This design was run with a modified .lib file in place of the original IHP SG13G2 PDK's. Gate delays, capacitances and power were changed (see the excerpt below), so these are not the results of the original IHP SG13G2. The PDK's .lef, .gds and wire RC files are unchanged.

### src/rtl/coffee_vm_pkg.sv
`default_nettype none
// ============================================================================
// Module   : coffee_vm_pkg
// Purpose  : Shared types and constants for the coffee vending coin/buy
//            protocol: sequencer state encoding, purchase result codes,
//            default price and the coin-count clamp helper.
// Ports    : none (package)
// Revision : 1.0 - initial release
// ============================================================================
package coffee_vm_pkg;

  typedef enum logic [2:0] {
    IDLE     = 3'd0,
    SYNC     = 3'd1,
    COIN     = 3'd2,
    GAP      = 3'd3,
    BUY      = 3'd4,
    WAIT_ACK = 3'd5,
    DONE     = 3'd6
  } state_e;

  typedef enum logic [1:0] {
    RES_NONE    = 2'b00,
    RES_COFFEE  = 2'b01,
    RES_REFUND  = 2'b10,
    RES_TIMEOUT = 2'b11
  } result_e;

  localparam int unsigned PRICE_COINS_DEFAULT = 3;

  // Never send more coins than the price: an extra coin voids the credit.
  function automatic logic [2:0] clamp_target(input logic [2:0] n, input logic [2:0] price);
    return (n > price) ? price : n;
  endfunction

endpackage
`default_nettype wire

### src/rtl/vm_cycle_counter.sv
`default_nettype none
// ============================================================================
// Module   : vm_cycle_counter
// Purpose  : Saturating up-counter with synchronous load and count enable.
//            tc is high while the count has reached limit; the count then
//            holds there instead of wrapping.
// Ports    : clk, rst_n     - clock, asynchronous active-low reset
//            load, load_val - synchronous load (has priority over en)
//            en             - count enable
//            limit          - terminal count value
//            tc             - terminal count reached
// Revision : 1.0 - initial release
// ============================================================================
module vm_cycle_counter #(
  parameter int unsigned WIDTH = 8
) (
  input  logic             clk,
  input  logic             rst_n,
  input  logic             load,
  input  logic [WIDTH-1:0] load_val,
  input  logic             en,
  input  logic [WIDTH-1:0] limit,
  output logic             tc
);

  logic [WIDTH-1:0] count_q, count_d;

  assign tc = (count_q >= limit);

  always_comb begin
    count_d = count_q;
    if (load) begin
      count_d = load_val;
    end else if (en && !tc) begin
      count_d = count_q + WIDTH'(1);
    end
  end

  always_ff @(posedge clk or negedge rst_n) begin
    if (!rst_n) begin
      count_q <= '0;
    end else begin
      count_q <= count_d;
    end
  end

endmodule
`default_nettype wire

### src/rtl/coffee_purchase_sequencer.sv
`default_nettype none
// ============================================================================
// Module   : coffee_purchase_sequencer
// Purpose  : Initiator side of the vending coin/buy protocol. On an accepted
//            start it issues up to PRICE_COINS single-cycle coin pulses, then
//            one buy pulse, and classifies the vending FSM reply as coffee,
//            refund or timeout.
// Ports    : clk, rst_n          - clock, asynchronous active-low reset
//            start, n_coins      - purchase request and requested coin count
//            coffee_in           - vending FSM coffee output
//            machine_idle        - vending FSM return output (no credit held)
//            coin, buy           - one-cycle pulses to the vending FSM
//            busy, done          - purchase in progress / completion pulse
//            result, coins_sent  - outcome code and coins issued
// Revision : 1.0 - initial release
// ============================================================================
module coffee_purchase_sequencer
  import coffee_vm_pkg::*;
#(
  parameter int unsigned PRICE_COINS    = PRICE_COINS_DEFAULT,
  parameter int unsigned GAP_CYCLES     = 1,
  parameter int unsigned TIMEOUT_CYCLES = 8
) (
  input  logic       clk,
  input  logic       rst_n,
  input  logic       start,
  input  logic [2:0] n_coins,
  input  logic       coffee_in,
  input  logic       machine_idle,
  output logic       coin,
  output logic       buy,
  output logic       busy,
  output logic       done,
  output logic [1:0] result,
  output logic [2:0] coins_sent
);

  localparam logic [2:0] C_PRICE     = PRICE_COINS[2:0];
  // Counters count 0..limit, so a span of N cycles terminates at N-1.
  localparam logic [3:0] C_GAP_LIMIT = (GAP_CYCLES == 0) ? 4'd0 : 4'(GAP_CYCLES - 1);
  localparam logic [7:0] C_TO_LIMIT  = 8'(TIMEOUT_CYCLES - 1);

  state_e     state_q, state_d;
  logic [2:0] target_q, target_d;
  logic [2:0] coins_sent_q, coins_sent_d;
  logic [1:0] result_q, result_d;
  logic       buy_next_q, buy_next_d;  // after the gap: 1 = BUY, 0 = another COIN

  logic gap_load, gap_en, gap_tc;
  logic to_load, to_en, to_tc;
  logic full;

  assign full = (target_q == C_PRICE);

  vm_cycle_counter #(.WIDTH(4)) u_gap_cnt (
    .clk      (clk),
    .rst_n    (rst_n),
    .load     (gap_load),
    .load_val (4'd0),
    .en       (gap_en),
    .limit    (C_GAP_LIMIT),
    .tc       (gap_tc)
  );

  vm_cycle_counter #(.WIDTH(8)) u_timeout_cnt (
    .clk      (clk),
    .rst_n    (rst_n),
    .load     (to_load),
    .load_val (8'd0),
    .en       (to_en),
    .limit    (C_TO_LIMIT),
    .tc       (to_tc)
  );

  always_comb begin
    state_d      = state_q;
    target_d     = target_q;
    coins_sent_d = coins_sent_q;
    result_d     = result_q;
    buy_next_d   = buy_next_q;
    gap_load     = 1'b0;
    gap_en       = 1'b0;
    to_load      = 1'b0;
    to_en        = 1'b0;

    unique case (state_q)
      IDLE: begin
        if (start) begin
          target_d     = clamp_target(n_coins, C_PRICE);
          coins_sent_d = 3'd0;
          result_d     = RES_NONE;
          state_d      = SYNC;
        end
      end
      SYNC: begin
        // Leftover credit from an aborted purchase blocks here until the
        // machine returns it; recovery belongs to the controller.
        if (target_q == 3'd0) begin
          result_d = RES_REFUND;
          state_d  = DONE;
        end else if (machine_idle) begin
          state_d = COIN;
        end
      end
      COIN: begin
        if (coins_sent_q < C_PRICE) begin
          coins_sent_d = coins_sent_q + 3'd1;
        end
        buy_next_d = !(({1'b0, coins_sent_q} + 4'd1) < {1'b0, target_q});
        gap_load   = 1'b1;
        if (GAP_CYCLES == 0) begin
          state_d = buy_next_d ? BUY : COIN;
        end else begin
          state_d = GAP;
        end
      end
      GAP: begin
        gap_en = 1'b1;
        if (gap_tc) begin
          state_d = buy_next_q ? BUY : COIN;
        end
      end
      BUY: begin
        to_load = 1'b1;
        state_d = WAIT_ACK;
      end
      WAIT_ACK: begin
        to_en = 1'b1;
        // Acks are tested before the timeout so a same-cycle ack wins.
        if (full && coffee_in) begin
          result_d = RES_COFFEE;
          state_d  = DONE;
        end else if (!full && machine_idle) begin
          result_d = RES_REFUND;
          state_d  = DONE;
        end else if (to_tc) begin
          result_d = RES_TIMEOUT;
          state_d  = DONE;
        end
      end
      DONE: begin
        state_d = IDLE;
      end
      default: begin
        state_d = IDLE;
      end
    endcase
  end

  always_ff @(posedge clk or negedge rst_n) begin
    if (!rst_n) begin
      state_q      <= IDLE;
      target_q     <= 3'd0;
      coins_sent_q <= 3'd0;
      result_q     <= RES_NONE;
      buy_next_q   <= 1'b0;
    end else begin
      state_q      <= state_d;
      target_q     <= target_d;
      coins_sent_q <= coins_sent_d;
      result_q     <= result_d;
      buy_next_q   <= buy_next_d;
    end
  end

  // Moore decode: coin and buy come from distinct states, so never overlap.
  assign coin       = (state_q == COIN);
  assign buy        = (state_q == BUY);
  assign busy       = (state_q != IDLE);
  assign done       = (state_q == DONE);
  assign result     = result_q;
  assign coins_sent = coins_sent_q;

endmodule
`default_nettype wire
### config.mk
export PLATFORM = ihp-sg13g2
export DESIGN_NAME = coffee_purchase_sequencer
export DESIGN_NICKNAME = d
export VERILOG_FILES = /design/src/rtl/coffee_vm_pkg.sv /design/src/rtl/vm_cycle_counter.sv /design/src/rtl/coffee_purchase_sequencer.sv
export SDC_FILE = /design/constraint.sdc
export NUM_CORES = 1
export LEC_CHECK = 0
export BUFFER_PORTS_ARGS = -buffer_cell sg13g2_buf_2
export CORE_AREA = 18 18 81 84
export CTS_BUF_LIST = sg13g2_buf_16
export DETAILED_ROUTE_END_ITERATION = 12
export DIE_AREA = 0 0 99 102
export LIB_FILES = /design/modified/sg13g2_stdcell_typ_1p20V_25C.lib
export PLACE_DENSITY_LB_ADDON = 0.15
export SLEW_MARGIN = 25
export SYNTH_ARGS = -nofsm -noshare
export SYNTH_HDL_FRONTEND = slang
export SYNTH_SLANG_ARGS = --single-unit
### constraint.sdc
create_clock -name clk -period 3.6 [get_ports clk]
set_clock_uncertainty 0.1 [all_clocks]
set_input_delay 0.18 -clock clk [delete_from_list [all_inputs] [get_ports clk]]
set_output_delay 0.18 -clock clk [all_outputs]
set_load 0.05 [all_outputs]
### ihp-sg13g2_excerpts/config.mk
# From ihp-sg13g2/config.mk (excerpt)
# A value set with ?= is a default, which the design's own settings replace.
export DONT_USE_CELLS += \
sg13g2_lgcp_1 \
sg13g2_sighold \
sg13g2_slgcp_1 \
sg13g2_dfrbp_2
export IO_PLACER_V ?= Metal2
export IO_PLACER_H ?= Metal3
export MIN_ROUTING_LAYER    ?= Metal2
export MAX_ROUTING_LAYER    ?= Metal5
### ihp-sg13g2_excerpts/tech.lef
# From ihp-sg13g2/lef/sg13g2_tech.lef (excerpt)
LAYER Metal2
  TYPE ROUTING ;
  DIRECTION VERTICAL ;
  PITCH 0.48 ;
  WIDTH 0.20 ;
END Metal2
LAYER Metal3
  TYPE ROUTING ;
  DIRECTION HORIZONTAL ;
  PITCH 0.42 ;
  WIDTH 0.20 ;
END Metal3
LAYER Metal4
  TYPE ROUTING ;
  DIRECTION VERTICAL ;
  PITCH 0.48 ;
  WIDTH 0.20 ;
END Metal4
LAYER Metal5
  TYPE ROUTING ;
  DIRECTION HORIZONTAL ;
  PITCH 0.42 ;
  WIDTH 0.20 ;
END Metal5
# From ihp-sg13g2/lef/sg13g2_stdcell.lef (excerpt)
SITE CoreSite
  CLASS CORE ;
  SIZE 0.48 BY 3.78 ;
END CoreSite
### ihp-sg13g2_excerpts/setRC.tcl
# From ihp-sg13g2/setRC.tcl (excerpt)
# kohm/um and pF/um, for estimates until the routed wires are extracted.
set_layer_rc -layer Metal2 -resistance 2.53519E-03 -capacitance 1.69121E-04
set_layer_rc -layer Metal3 -resistance 1.54329E-03 -capacitance 1.82832E-04
set_layer_rc -layer Metal4 -resistance 6.31424E-04 -capacitance 1.66454E-04
set_layer_rc -layer Metal5 -resistance 6.84051E-04 -capacitance 8.57431E-05
set_wire_rc -signal -resistance 2.07259E-03 -capacitance 1.73072E-04
set_wire_rc -clock -resistance 2.48603E-03 -capacitance 1.44812E-04
### ihp-sg13g2_excerpts/modified/cells.lib
/* modified .lib (not the original values) */
/* An excerpt, not the whole library; the values are the modified ones that the flow read. It holds,
   for a selection of cell families, the type with the most instances after synthesis of the first
   run. Some cells of the worst setup path after synthesis of the first run are included. Some of
   that path's arcs have their delay table, with only the index points near the path's slews and
   loads. The other tables are samples, cut to their first index points. Other cells, attributes and
   tables are omitted. */
/* /design/modified/sg13g2_stdcell_typ_1p20V_25C.lib (modified) */
library (sg13g2_stdcell_typ_1p20V_25C) {
  delay_model : table_lookup;
  capacitive_load_unit (1,pf);
  leakage_power_unit : "1pW";
  time_unit : "1ns";
  voltage_unit : "1V";
  input_threshold_pct_fall : 50;
  input_threshold_pct_rise : 50;
  nom_voltage : 1.2;
  output_threshold_pct_fall : 50;
  output_threshold_pct_rise : 50;
  slew_lower_threshold_pct_fall : 20;
  slew_lower_threshold_pct_rise : 20;
  slew_upper_threshold_pct_fall : 80;
  slew_upper_threshold_pct_rise : 80;
  power_lut_template (POWER_7x7ds1) {
    variable_1 : input_transition_time;
    variable_2 : total_output_net_capacitance;
  }
  lu_table_template (TIMING_DELAY_7x7ds1) {
    variable_1 : input_net_transition;
    variable_2 : total_output_net_capacitance;
  }
  power_lut_template (passive_POWER_7x1ds1) {
    variable_1 : input_transition_time;
  }
  cell (sg13g2_a21oi_1) {
    area : 9.072;
    cell_leakage_power : 81.2787;
    pin (Y) {
      direction : "output";
      function : "!((A1*A2)+B1)";
      timing () {
        related_pin : "A1";
        timing_sense : negative_unate;
        timing_type : combinational;
        cell_rise (TIMING_DELAY_7x7ds1) {
          index_1 ("0.0186, 0.0966");
          index_2 ("0.001, 0.0234");
          values ( \
            "0.0501939, 0.191212", \
            "0.0777331, 0.225943" \
          );
        }
      }
      internal_power () {
        related_pin : "B1";
        rise_power (POWER_7x7ds1) {
          index_1 ("0.0186, 0.0966");
          index_2 ("0.001, 0.0234, 0.039");
          values ( \
            "0.00132287, 0.00158681, 0.00156246", \
            "0.0012878, 0.00144001, 0.00146834" \
          );
        }
      }
    }
    pin (A1) {
      direction : "input";
      capacitance : 0.00316462;
    }
    pin (A2) {
      direction : "input";
      capacitance : 0.00320196;
    }
    pin (B1) {
      direction : "input";
      capacitance : 0.0030222;
    }
  }
  cell (sg13g2_and2_1) {
    area : 9.072;
    cell_leakage_power : 121.097;
    pin (X) {
      direction : "output";
      function : "(A*B)";
      timing () {
        related_pin : "A";
        timing_sense : positive_unate;
        timing_type : combinational;
        cell_rise (TIMING_DELAY_7x7ds1) {
          index_1 ("0.0186, 0.0966");
          index_2 ("0.001, 0.0234");
          values ( \
            "0.0941424, 0.191816", \
            "0.139852, 0.238908" \
          );
        }
      }
    }
    pin (A) {
      direction : "input";
      capacitance : 0.00213575;
    }
    pin (B) {
      direction : "input";
      capacitance : 0.00213034;
    }
  }
  cell (sg13g2_buf_2) {
    area : 9.072;
    cell_leakage_power : 157.944;
    pin (X) {
      direction : "output";
      function : "A";
      timing () {
        related_pin : "A";
        timing_sense : positive_unate;
        timing_type : combinational;
        cell_fall (TIMING_DELAY_7x7ds1) {
          index_1 ("0.0186, 0.0966");
          index_2 ("0.001, 0.0468");
          values ( \
            "0.0915716, 0.183852", \
            "0.145993, 0.240224" \
          );
        }
      }
    }
    pin (A) {
      direction : "input";
      capacitance : 0.00332646;
    }
  }
  cell (sg13g2_dfrbpq_1) {
    area : 48.9888;
    cell_leakage_power : 408.413;
    pin (Q) {
      direction : "output";
      function : "IQ";
      timing () {
        related_pin : "CLK";
        timing_sense : non_unate;
        timing_type : rising_edge;
        cell_fall (TIMING_DELAY_7x7ds1) {
          index_1 ("0.0186, 0.0966");
          index_2 ("0.001, 0.0234, 0.039");
          values ( \
            "0.157371, 0.2133, 0.248606", \
            "0.195732, 0.25179, 0.287235" \
          );
        }
      }
    }
    pin (CLK) {
      direction : "input";
      capacitance : 0.00238192;
      internal_power () {
        rise_power (passive_POWER_7x1ds1) {
          index_1 ("0.0186, 0.0966, 0.174");
          values ( \
            "0.00640714, 0.00618309, 0.0061984" \
          );
        }
      }
    }
    pin (D) {
      direction : "input";
      capacitance : 0.00122087;
    }
    pin (RESET_B) {
      direction : "input";
      capacitance : 0.00437453;
    }
    ff (IQ,IQN) {
      clear : "RESET_B'";
      clocked_on : "CLK";
      next_state : "D";
    }
  }
  cell (sg13g2_inv_1) {
    area : 5.4432;
    cell_leakage_power : 42.8422;
    pin (Y) {
      direction : "output";
      function : "!(A)";
      timing () {
        related_pin : "A";
        timing_sense : negative_unate;
        timing_type : combinational;
        cell_rise (TIMING_DELAY_7x7ds1) {
          index_1 ("0.0186, 0.0966, 0.174");
          index_2 ("0.001, 0.0234");
          values ( \
            "0.0203591, 0.0840479", \
            "0.0394351, 0.126105", \
            "0.0489647, 0.15942" \
          );
        }
      }
    }
    pin (A) {
      direction : "input";
      capacitance : 0.00355564;
    }
  }
  cell (sg13g2_mux2_1) {
    area : 18.144;
    cell_leakage_power : 268.51;
    pin (X) {
      direction : "output";
      function : "(!S*A0)+(S*A1)";
      timing () {
        related_pin : "A0";
        timing_sense : positive_unate;
        timing_type : combinational;
        cell_rise (TIMING_DELAY_7x7ds1) {
          index_1 ("0.0186, 0.0966, 0.174");
          index_2 ("0.001, 0.0234");
          values ( \
            "0.0979808, 0.185564", \
            "0.142025, 0.230021", \
            "0.171996, 0.2611" \
          );
        }
      }
    }
    pin (A0) {
      direction : "input";
      capacitance : 0.00258591;
    }
    pin (A1) {
      direction : "input";
      capacitance : 0.00268269;
    }
    pin (S) {
      direction : "input";
      capacitance : 0.00469679;
    }
  }
  cell (sg13g2_nand2b_1) {
    area : 9.072;
    cell_leakage_power : 138.907;
    pin (Y) {
      direction : "output";
      function : "!(!A_N*B)";
      timing () {
        related_pin : "A_N";
        timing_sense : positive_unate;
        timing_type : combinational;
        cell_rise (TIMING_DELAY_7x7ds1) {
          index_1 ("0.0186, 0.0966, 0.174");
          index_2 ("0.001, 0.0234");
          values ( \
            "0.0494854, 0.111685", \
            "0.081169, 0.143911", \
            "0.101151, 0.164467" \
          );
        }
      }
      internal_power () {
        related_pin : "B";
        rise_power (POWER_7x7ds1) {
          index_1 ("0.0186, 0.0966");
          index_2 ("0.001, 0.0234");
          values ( \
            "0.00130373, 0.00140144", \
            "0.00121141, 0.00131727" \
          );
        }
      }
    }
    pin (A_N) {
      direction : "input";
      capacitance : 0.00201796;
    }
    pin (B) {
      direction : "input";
      capacitance : 0.00272283;
    }
  }
  cell (sg13g2_nor2_1) {
    area : 7.2576;
    cell_leakage_power : 54.7295;
    pin (Y) {
      direction : "output";
      function : "!(A+B)";
      timing () {
        related_pin : "A";
        timing_sense : negative_unate;
        timing_type : combinational;
        cell_rise (TIMING_DELAY_7x7ds1) {
          index_1 ("0.0186, 0.0966, 0.174");
          index_2 ("0.039, 0.0648, 0.108");
          values ( \
            "0.386163, 0.603992, 0.968848", \
            "0.432358, 0.651069, 1.01638", \
            "0.473966, 0.69282, 1.05848" \
          );
        }
      }
      timing () {
        related_pin : "B";
        timing_sense : negative_unate;
        timing_type : combinational;
        cell_fall (TIMING_DELAY_7x7ds1) {
          index_1 ("0.6408, 1.263");
          index_2 ("0.001, 0.0234");
          values ( \
            "0.128366, 0.412754", \
            "0.160259, 0.565077" \
          );
        }
      }
    }
    pin (A) {
      direction : "input";
      capacitance : 0.00258458;
    }
    pin (B) {
      direction : "input";
      capacitance : 0.0024812;
    }
  }
  cell (sg13g2_nor2b_1) {
    area : 9.072;
    pin (Y) {
      direction : "output";
      function : "!(A+!B_N)";
      timing () {
        related_pin : "A";
        timing_sense : negative_unate;
        timing_type : combinational;
        cell_rise (TIMING_DELAY_7x7ds1) {
          index_1 ("0.0966, 0.174");
          index_2 ("0.001, 0.0234");
          values ( \
            "0.0856335, 0.298939", \
            "0.103806, 0.348099" \
          );
        }
      }
    }
    pin (A) {
      direction : "input";
      capacitance : 0.00248496;
    }
    pin (B_N) {
      direction : "input";
      capacitance : 0.00192604;
    }
  }
  cell (sg13g2_o21ai_1) {
    area : 9.072;
    cell_leakage_power : 65.8528;
    pin (Y) {
      direction : "output";
      function : "!((A1+A2)*B1)";
      timing () {
        related_pin : "A1";
        timing_sense : negative_unate;
        timing_type : combinational;
        cell_rise (TIMING_DELAY_7x7ds1) {
          index_1 ("0.0186, 0.0966");
          index_2 ("0.001, 0.0234, 0.039");
          values ( \
            "0.0895676, 0.29966, 0.443519", \
            "0.127767, 0.343083, 0.48732" \
          );
        }
      }
    }
    pin (A1) {
      direction : "input";
      capacitance : 0.00316926;
    }
    pin (A2) {
      direction : "input";
      capacitance : 0.00314016;
    }
    pin (B1) {
      direction : "input";
      capacitance : 0.00301705;
    }
  }
  cell (sg13g2_or2_1) {
    area : 9.072;
    cell_leakage_power : 78.1286;
    pin (X) {
      direction : "output";
      function : "(A+B)";
      timing () {
        related_pin : "A";
        timing_sense : positive_unate;
        timing_type : combinational;
        cell_rise (TIMING_DELAY_7x7ds1) {
          index_1 ("0.0186, 0.0966");
          index_2 ("0.001, 0.0234, 0.039");
          values ( \
            "0.0873684, 0.189629, 0.25695", \
            "0.144972, 0.248043, 0.315447" \
          );
        }
      }
    }
    pin (A) {
      direction : "input";
      capacitance : 0.00283906;
    }
    pin (B) {
      direction : "input";
      capacitance : 0.00264169;
    }
  }
}
Results with the modified .lib:
---- Word-level counts from Yosys, hierarchy flattened ----
Index checks and enable logic that the tools add are counted.
word-level totals
  register bits ........................... 24
  logic and storage cells ................. 75
operators by class
  eq/ne operators ......................... 13
  reductions and logical operators ........ 19
  mux-type cells .......................... 27
  add/sub/neg operators ................... 4
  order comparisons ....................... 5
operators with widths
  cell                                                    count
  2-to-1 mux 3 bit                                        11
  case mux 3 bit (6 select lines)                         1
  2-to-1 mux 8 bit                                        2
  2-to-1 mux 2 bit                                        5
  == test 3 x 2 -> 1 bit (second input constant)          3
  == test 3 bit (second input constant)                   3
  adder 8 x 1 -> 8 bit (second input constant)            1
  >= comparator 8 x 3 -> 1 bit (second input constant)    1
  2-to-1 mux 4 bit                                        2
  AND reduction 4 bit                                     2
  logical NOT 3 bit                                       2
  case mux 2 bit (3 select lines)                         1
  case mux 3 bit (2 select lines)                         1
  nonzero test 2 bit                                      3
  nonzero test 3 bit                                      2
  adder 3 x 1 -> 4 bit (second input constant)            1
  adder 4 x 1 -> 4 bit (second input constant)            1
  >= comparator 4 x 1 -> 1 bit (second input constant)    1
  logical AND 1 bit                                       4
  logical NOT 1 bit                                       4
  less-than comparator 4 x 3 -> 1 bit                     1
  2-to-1 mux 1 bit                                        4
  inequality test 2 x 1 -> 1 bit (second input constant)  2
  inequality test 2 bit (second input constant)           2
  other kinds (8)                                         8

---- Depth between registers and ports, before layout ----
Gate-level depths: netlist of the first run.
  depth after elaboration ................. 6
  gate-level depth with buffers ........... 5

---- Cells and area by module ----
Synthesis of the first run repeated with hierarchy kept, for this count alone.
second synthesis, totals
  cell total of the unflattened synthesis .. 205
  area, all modules ....................... 2,948.1 µm²
modules (own cells, without submodules)
  module                             instances  seq. area each (µm²)  area an instance (µm²)  cells an instance
  vm_cycle_counter at u_timeout_cnt  1          391.9                 1,284.5                 98
  coffee_purchase_sequencer          1          538.9                 1,184.7                 75
  vm_cycle_counter at u_gap_cnt      1          196.0                 479.0                   32

---- Worst setup path after synthesis of the first run ----
OpenSTA, ideal clock, no wires.
  path type ............................... flip-flop to flip-flop
  start ................................... register state_q[2]
  end ..................................... register buy_next_q
  library setup time ...................... 0.137 ns
  slack ................................... 2.243 ns
  cell stages (with the launch flop) ...... 5
  period minus slack after synthesis ...... 1.357 ns
  buffers on the path ..................... 1
  arrival ................................. 1.120 ns
  cells stage by stage .................... dfrbpq_1 -> buf_2 -> nor2_1 -> nor2_1 -> nor2b_1
between the ends
  word-level cells in the longest chain between the ends .. 1
RTL lines
  what                    RTL line                          RTL
  start, declared         coffee_purchase_sequencer.sv:43   state_e state_q, state_d;
  start signal, assigned  coffee_purchase_sequencer.sv:158  state_q <= state_d;
  == test 3 x 2 -> 1 bit  n/a
  named net coin          coffee_purchase_sequencer.sv:30   output logic coin,
  end signal, assigned    coffee_purchase_sequencer.sv:162  buy_next_q <= buy_next_d;
  end, declared           coffee_purchase_sequencer.sv:47   logic buy_next_q, buy_next_d;
The timed path passes the listed nets, and every way through them passes these cells.
A chain may end at the register's enable or synchronous reset.

---- Worst setup path in the final report of the first run ----
  start ................................... register state_q[0]
  end ..................................... output port buy
between the ends
  word-level cells in the longest chain between the ends .. 1
RTL lines
  what           RTL line                          RTL
  == test 3 bit  coffee_purchase_sequencer.sv:168  assign buy = (state_q == BUY);
  end, declared  coffee_purchase_sequencer.sv:31   output logic buy,
Every way passes these cells.

---- The excerpt's cells in the synthesized netlist of the first run ----
cells by type
  cell type         count  area of all instances (µm²)
  dfrbpq_1          19     930.8
  a21oi_1           15     136.1
  inv_1             8      43.5
  nor2_1            7      50.8
  nand2b_1          6      54.4
  nor2b_1           6      54.4
  o21ai_1           5      45.4
  buf_2             3      27.2
  and2_1            2      18.1
  mux2_1            1      18.1
  or2_1             1      9.1
  other types (13)  31     342.9
  total             104    1,730.9

---- Slew, load and delay along the worst setup path after synthesis of the first run ----
OpenSTA, ideal clock, no wires.
launch
  path type ............................... flip-flop to flip-flop
  launch clock arrival .................... 0.0000 ns
arc by arc
  cell type  pins    transitions  slew at the input (ns)  fanout  load capacitance (pF)  arc delay (ns)  arrival at the output (ns)
  dfrbpq_1   CLK->Q  rise->fall   0.0000                  4       0.0117                 0.1750          0.1750
  buf_2      A->X    fall->fall   0.0462                  10      0.0264                 0.1623          0.3374
  nor2_1     A->Y    fall->rise   0.0795                  2       0.0525                 0.5370          0.8743
  nor2_1     B->Y    rise->fall   0.6489                  1       0.0024                 0.1469          1.0213
  nor2b_1    A->Y    fall->rise   0.1414                  1       0.0012                 0.0984          1.1196
end of the path
  arrival ................................. 1.1196 ns
  data required time ...................... 3.3628 ns
  slack ................................... 2.2432 ns

Results with the modified .lib:
==> metrics.csv, run 1 <==
metric,value,unit
port-buffer-count,16,
antenna_cells,0,
die-area,10100,um^2
synth.area.top_cells,"dfrbpq_1 54%, a21oi_1 7.9%, nand2b_1 3.1%",
finalHoldViolCount,0,
placedCellCount,123,
hold_depth,2,
regArea,931,um^2
r2r_cells,5,
nFillCells,227,
nWellTaps,0,
multiInputGateArea,729,um^2
ant_nets,0,
cts_tree,built,
grt_pass1_wl,4960,um
holdPathEnd,coins_sent[1],
initial_core_util,0.432,
drc,0,
rsz0062_at_grt,no,
drv_fanout,0,
final_cell_mix,"19 x dfrbpq_1, 16 x buf_2, 15 x a21oi_1",
power.leakage,0.114,uW
die_x,99,um
synth_top_cell_by_area,dfrbpq_1,
fin_crit,1.78,ns
arrival,1.50,ns
tns,0,ns
area_growth,22.7,%
grt_overflow,0,
final_core_util,0.530,
final_area,2120,um^2
h-tree-depth,2,
synth_top_area_share,0.538,
synth_area,1730,um^2
period_share,0.495,
ys_seq_elements,19,
pin_count,17,
firstDrtPassIters,4,
syn_avg_cell_area,16.6,um^2
fmax,561,MHz
drt_wl_total,2950,um
hpwl,2220,um
final_nets,138,
via_per_inst,6.26,
peakVddDrop,0.00411,V
routedLengthmetal2,1640,um
gp_congestion,0.453,
post_cts_resized,0,
syn_nets,112,
clk_path_buf_depth,2,
dieHeight,102,um
setup_viol,0,
critPathCaptureType,primary output,
p_per_area,321,nW/um^2
worst_pin_slew,0.398,ns
reg2reg_to,u_timeout_cnt.count_q[0],
reg2reg_from,state_q[2],
metal3_length,1270,um
hp-start,start,
groute.usage.overall,0.0453,
drt_iter0_drc,74,
post_dp_cell_area,1890,um^2
ys_warn_count,1,
routedWlPerCell,22.8,um
max-slew-margin-rel,0.841,
path_clk_slew,0.03,ns
crit_fanout,8,
cp-start-kind,flip-flop,
slew_violations,0,
grt_max_degree,9,
antenna_found_initial,0,
holdWs,0.0764,ns
cts_sinks,19,
cts_setup_buffers,0,
clk_latency,0.22,ns
maxCapViolations,0,
rows,17,
final_common_cell,dfrbpq_1,
synth_cells,104,
yosysSeqAreaShare,0.538,
worst_ep_required_time,3.32,ns
cts-root-buf,buf_16,
cts_buffers,5,
final_layout_size_suffix_gt1_frac,0.178,
postCtsHoldBufs,0,
critPathKind,reg -> out,
core_area,4010,um^2
netlist-cell-type-count,24,
layoutNonFillerInstCount,129,
vias,808,
status,"complete, no violations",
grt_pass1_vias,830,
hold_path.class,in -> reg,
reg2reg_slack,2.22,ns
wl_metal4,28,um
per-layer routing:
metal / part of all wire / track usage / vias up
Metal5: 0 / 0 / -
Metal4: 0.0095 / 0 / 0
Metal3: 0.43 / 0.0691 / 10
Metal2: 0.56 / 0.117 / 361
Metal1: - / - / 437
final cells by class:
class                   instances  share of cell area
flip-flops and latches         19               0.438
multi-input cells              74               0.343
clock buffers                   5               0.107
repair buffers                 22              0.0888
inverters                       8              0.0205
clock inverters                 1             0.00256
Yosys cell counts:
cell       n
or2_1      1
nor2_1     7
inv_1      8
a21o_1     4
buf_2      3
and4_1     1
nand3_1    6
dfrbpq_1  19
nand3b_1   1
mux2_1     1
nor4_2     1
a22oi_1    1
nand4_1    2
a221oi_1   2
o21ai_1    5
and2_1     2
nor2b_1    6
nand2_1    3
a21oi_1   15
nor4_1     2
nor3_2     1
nand2b_1   6
and3_1     1
nor3_1     6
flip-flops by register name (all words and copies together), names as in the netlist:
| register | count |
|---|---|
| state_q | 3 |
| target_q | 2 |
| coins_sent | 3 |
| u_timeout_cnt.count_q | 8 |
| result | 2 |
| buy_next_q | 1 |
worst max-delay path by stage:
stage | start | end
after floorplan | state_q[2] | buy_next_q
after global placement | state_q[2] | buy
after detailed placement | state_q[0] | buy
after CTS | state_q[0] | buy
after global routing | state_q[2] | buy
final | state_q[0] | buy
report_power, final:
part           switching (uW)  total, uW  internal, uW
Clock                    73.8        197           123
Sequential               41.8        259           217
Combinational             163        226          63.1
Total                     279        683           404
through the flow:
step / total power, uW / setup WS, ns
floorplan: 423 / 2.24
global placement: 485 / 2.11
detailed placement: 488 / 2.06
CTS: 689 / 1.79
global route: 736 / 1.64
finish: 683 / 1.82
kinds of logic (layout without fill, tap and decap cells):
logic type | count (synthesis) | in the layout | share of synthesized area
DFF | 19 | 19 | 0.538
buffers and inverters | 11 | 36 | 0.0409
and+or+nand+nor | 46 | 46 | 0.254
muxes | 1 | 1 | 0.0105
AOI/OAI and AO/OA | 27 | 27 | 0.157
critical path, stage by stage (launching register included):
cell and delay [ns]:
dfrbpq_1 0.19, buf_1 0.20, buf_1 0.22, nor3_2 0.33
buf_2 0.35
Power figures use the tool's default switching activity.
==> run 2: changes to the inputs <==
ABC_AREA = 1   (was default)
clock period = 1.5 ns   (was 3.6 ns; I/O delays follow)
Results with the modified .lib:
==> run 2 against run 1 <==
  * Global-route usage hardly changed
  * Critical path depth is 2 higher
  * Via count down 0.12%
  * Critical endpoint unchanged
  * Largest cell class unchanged
  * Largest power group unchanged
==> metrics.csv, run 2 <==
metric,value,unit
ys_seq_elements,19,
cp-start-kind,flip-flop,
fin_ws,0.156,ns
slew_violations,0,
critical_path.max_stage_delay,0.24,ns
die_x,99,um
initial_core_util,0.452,
worst_path_dominant_cell_family,buffers and inverters,
synth_top_cell_by_area,dfrbpq_1,
regMostFlops,u_timeout_cnt.count_q,
via_per_inst,5.31,
final_cell_mix,"32 x nand2_1, 25 x inv_1, 19 x dfrbpq_1",
core_area,4010,um^2
layoutNonFillerInstCount,152,
die-area,10100,um^2
antenna_found_initial,0,
ys_warn_count,1,
firstDrtPassIters,2,
area_growth,22.6,%
synth_top_area_share,0.513,
synth_cells,127,
synth.area.top_cells,"dfrbpq_1 51%, nand2_1 13%, nand3_1 7.5%",
syn_avg_cell_area,14.3,um^2
routedWlPerCell,18.5,um
netlist-cell-type-count,18,
holdWs,0.00407,ns
synthTopCellsByCount,"32 x nand2_1, 24 x inv_1, 19 x dfrbpq_1",
dieHeight,102,um
cts_tree,built,
groute.usage.overall,0.0450,
worst_pin_slew,0.302,ns
drt_iter0_drc,55,
maxCapViolations,0,
hold_path.class,in -> async,
fin_crit,1.34,ns
vias,807,
final_core_util,0.555,
critPathKind,reg -> out,
finalHoldViolCount,0,
cts-root-buf,buf_16,
final_nets,161,
synth_area,1810,um^2
period_share,0.896,
drc,0,
preCtsSetupSlack,0.377,ns
clk_latency,0.22,ns
antenna_cells,0,
placedCellCount,144,
p_per_area,741,nW/um^2
yosysMostFrequentCell,nand2_1,
path_clk_slew,0.03,ns
max-slew-margin-rel,0.880,
power.leakage,0.108,uW
h-tree-depth,2,
fmax,744,MHz
crit_chain,inv_1 > nand2_1 > inv_1 > nand2_1 > inv_1 > buf_2,
port-buffer-count,16,
grt_max_degree,9,
grt_pass1_vias,851,
arrival,1.17,ns
setup_viol,0,
hpwl,2260,um
critPathSlowestCell,buf_2,
nFillCells,236,
tns,0,ns
yosysSeqAreaShare,0.513,
grt_pass1_wl,4870,um
largest_reg_flops,8,
nWellTaps,0,
worst_ep_required_time,1.32,ns
status,"complete, no violations",
cts_setup_buffers,0,
gp_congestion,0.471,
drt_wl_total,2810,um
post_cts_resized,0,
ant_nets,0,
pin_count,17,
grt_overflow,0,
crit_fanout,6,
critical_path_buf_inv_count,4,
cts_sinks,19,
cpMostUsedCell,inv_1,
final_layout_size_suffix_gt1_frac,0.211,
clk_path_buf_depth,2,
critPathCaptureType,primary output,
rsz0062_at_grt,no,
synthFlopType,dfrbpq_1,
drv_fanout,0,
rows,17,
final_common_cell,nand2_1,
syn_nets,135,
cts_buffers,5,
peakVddDrop,0.00613,V
run 2: cell types whose count changed after synthesis, moves of 4 or more:
cell / previous run / this run
inv_1: 8 / 24
nand2_1: 3 / 32
nand4_1: 2 / 6
a21o_1: 4 / 0
nand2_2: 0 / 4
a21oi_1: 15 / 5
nand3_1: 6 / 15
nor2b_1: 6 / 0
nor3_1: 6 / 0
run 2: kinds of logic after synthesis:
| family | count (synthesis) | synth area share |
|---|---|---|
| flops | 19 | 0.513 |
| simple gates | 71 | 0.344 |
| buf+inv | 29 | 0.100 |
| xor+xnor | 1 | 0.00800 |
| compound gates | 7 | 0.0350 |
run 2: final cells by class:
cell class | instances | area [um^2] | share of cell area
clock buffer | 5 | 227 | 0.102
clock inverter | 1 | 5.44 | 0.00245
inverter | 28 | 167 | 0.0750
multi-input combinational | 79 | 702 | 0.316
sequential | 19 | 931 | 0.418
timing repair buffer | 20 | 192 | 0.0865
run 2: report_power, final:
part / switching [uW] / total [uW] / internal (uW)
combinational: 409 / 554 / 145
clock: 172 / 468 / 296
sequential: 101 / 626 / 524
run 2: per-layer routing:
layer,share of wire,GRT usage,up-vias,routed length [um]
Metal1,-,-,468,-
Metal5,0,0,-,0
Metal4,0.011,0,0,31
Metal3,0.42,0.0684,8,1190
Metal2,0.57,0.116,331,1600
run 2: worst paths after layout:
kind,slack (ns),end,cells after the start,startpoint
hold / removal,0.004,u_timeout_cnt.count_q[5],1,rst_n
min in group clk,0.01,target_q[1],3,n_coins[2]
max in group asynchronous,0.89,target_q[1],2,rst_n
setup reg to reg,0.38,target_q[0],4,state_q[2]
hold reg to reg,0.17,u_timeout_cnt.count_q[3],2,u_timeout_cnt.count_q[3]
setup / recovery,0.16,buy,6,state_q[1]
run 2: what timing repair did:
item                                    4_1_cts  5_1_grt
hold endpoints to repair                      2        0
endpoints found under the setup margin        0        0
hold buffers                                  2        0
run 2: per-stage QoR:
step	area [um^2]	total power [uW]
floorplan	1810	1040
global placement	1960	1170
detailed placement	1960	1190
CTS	2220	1670
global route	2220	1780
finish	2220	1650
run 2: worst register-to-register path: cells and delay by family, from the launching register on:
family | cells | stage delay [ns]
flops | 1 | 0.25
simple gates | 3 | 0.58
compound gates | 1 | 0.06
==> run 3: changes to the inputs <==
ABC_AREA = default   (was 1)
CTS_CLUSTER_SIZE = 4   (was default)
Results with the modified .lib:
==> run 3 against run 2 <==
  * Register-to-register slack got worse by 0.21 ns
  * Largest power group unchanged
  * Critical path depth shrank 2
  * Routed wire length increased by 7.8%
  * Power increased by 0.89%
  * Die area stayed put
  * Sequential power rose by 1%
  * Via count grew 1.9%
  * Count of clock-buffer cells in the layout stayed put
==> metrics.csv, run 3 (same netlist as run 1, synthesis figures left out) <==
metric,value,unit
cts-root-buf,buf_16,
status,"complete, no violations",
final_layout_size_suffix_gt1_frac,0.176,
fin_crit,1.37,ns
port-buffer-count,16,
worst_ep_required_time,1.32,ns
switching_power,679,uW
gp_congestion,0.451,
reg2reg_from,u_timeout_cnt.count_q[4],
finalHoldViolCount,0,
arrival,1.19,ns
r2r_cells,4,
vias,822,
slew_violations,0,
rsz0062_at_grt,no,
final_cell_mix,"19 x dfrbpq_1, 16 x buf_2, 15 x a21oi_1",
clk_latency,0.22,ns
period_share,0.912,
final_area,2230,um^2
die-area,10100,um^2
critPathKind,reg -> out,
drv_fanout,0,
setup_viol,0,
worst_pin_slew,0.334,ns
groute.usage.overall,0.0455,
reg2reg_to,result[1],
seq_power_share,0.381,
hpwl,2310,um
regMostFlops,u_timeout_cnt.count_q,
antenna_cells,0,
grt_pass1_wl,4990,um
comb_power_share,0.335,
nWellTaps,0,
grt_pass1_vias,852,
antenna_found_initial,0,
post_dp_cell_area,1910,um^2
cp-start-kind,flip-flop,
drc,0,
tns,0,ns
routedWlPerCell,22.3,um
final_nets,145,
h-tree-depth,2,
final_common_cell,dfrbpq_1,
core_area,4010,um^2
p_sw_frac,0.408,
reg2reg_slack,0.17,ns
via_per_inst,6.04,
crit_fanout,8,
dieHeight,102,um
initial_core_util,0.432,
cts_buffers,5,
hold_path.class,in -> async,
clockPowerShare,0.285,
max-slew-margin-rel,0.867,
area_growth,28.7,%
grt_overflow,0,
startpoint,state_q[1],
drt_iter0_drc,66,
clk_path_buf_depth,2,
p_per_area,746,nW/um^2
internal-power,984,uW
critPathCaptureType,primary output,
ant_nets,0,
path_clk_slew,0.03,ns
grt_max_degree,9,
power.leakage,0.108,uW
largest_reg_flops,8,
fmax,731,MHz
die_x,99,um
cts_tree,built,
drt_wl_total,3030,um
rows,17,
pin_count,17,
firstDrtPassIters,4,
cts_sinks,19,
maxCapViolations,0,
peakVddDrop,0.00464,V
-- run 3: changes by cell type in the layout (fill, tap and decap cells not counted), sizes merged, moves of 5 or more --
| cell | change |
|---|---|
| a21oi | +10 |
| nand2 | -33 |
| nor3 | +5 |
| nand3 | -9 |
| inv | -20 |
| buf | +7 |
| nor2b | +6 |
-- run 3: per-stage QoR --
stage,setup WS [ns],utilization,hold slack (ns),cells,total power [uW]
final,0.132,0.556,0.0219,136,1660
after global routing,0.0359,0.556,0.0345,136,1780
after CTS,0.00635,0.550,0.0254,135,1670
after detailed placement,0.187,0.476,0.199,125,1180
after global placement,0.227,0.476,0.199,125,1180
after floorplan,0.143,-,0.0506,104,1020
-- run 3: worst max-delay path, stage by stage, from the launching register on --
cell and delay, ns:
dfrbpq_1 0.25, nor3_1 0.24, buf_1 0.23, inv_1 0.05
buf_2 0.21
-- run 3: per-layer routing --
metal   up-vias  wire [um]  global-route usage
Metal5        -          0                   0
Metal4        0         26                   0
Metal3        8       1290              0.0691
Metal2      369       1720               0.118
Metal1      445          -                   -
-- run 3: cell type report --
| cell class | instances | area (um^2) |
|---|---|---|
| Clock buffer | 5 | 227 |
| Fill cell | 227 | 1780 |
| Sequential cell | 19 | 931 |
| Clock inverter | 1 | 5.44 |
| Multi-Input combinational cell | 74 | 729 |
| Timing Repair Buffer | 29 | 292 |
| Inverter | 8 | 43.5 |
-- run 3: worst max path at each step --
stage	to	slack, ns
floorplan	buy_next_q	0.14
global placement	state_q[1]	0.23
detailed placement	result[1]	0.19
CTS	buy	0.006
global route	state_q[1]	0.04
finish	busy	0.13
-- run 3: power groups by stage --
stage	combinational (uW)	clock (uW)	sequential (uW)
3_5_place_dp	548	0	637
5_1_grt	619	509	654
3_3_place_gp	542	0	633
4_1_cts	554	485	633
6_report	556	473	633
2_1_floorplan	351	0	664
-- run 3: repair_timing --
item	in CTS	in global routing
hold buffers	4	0
hold endpoints to repair	3	0
setup buffers	0	1
resized for setup	0	2
endpoints found under the setup margin	0	1
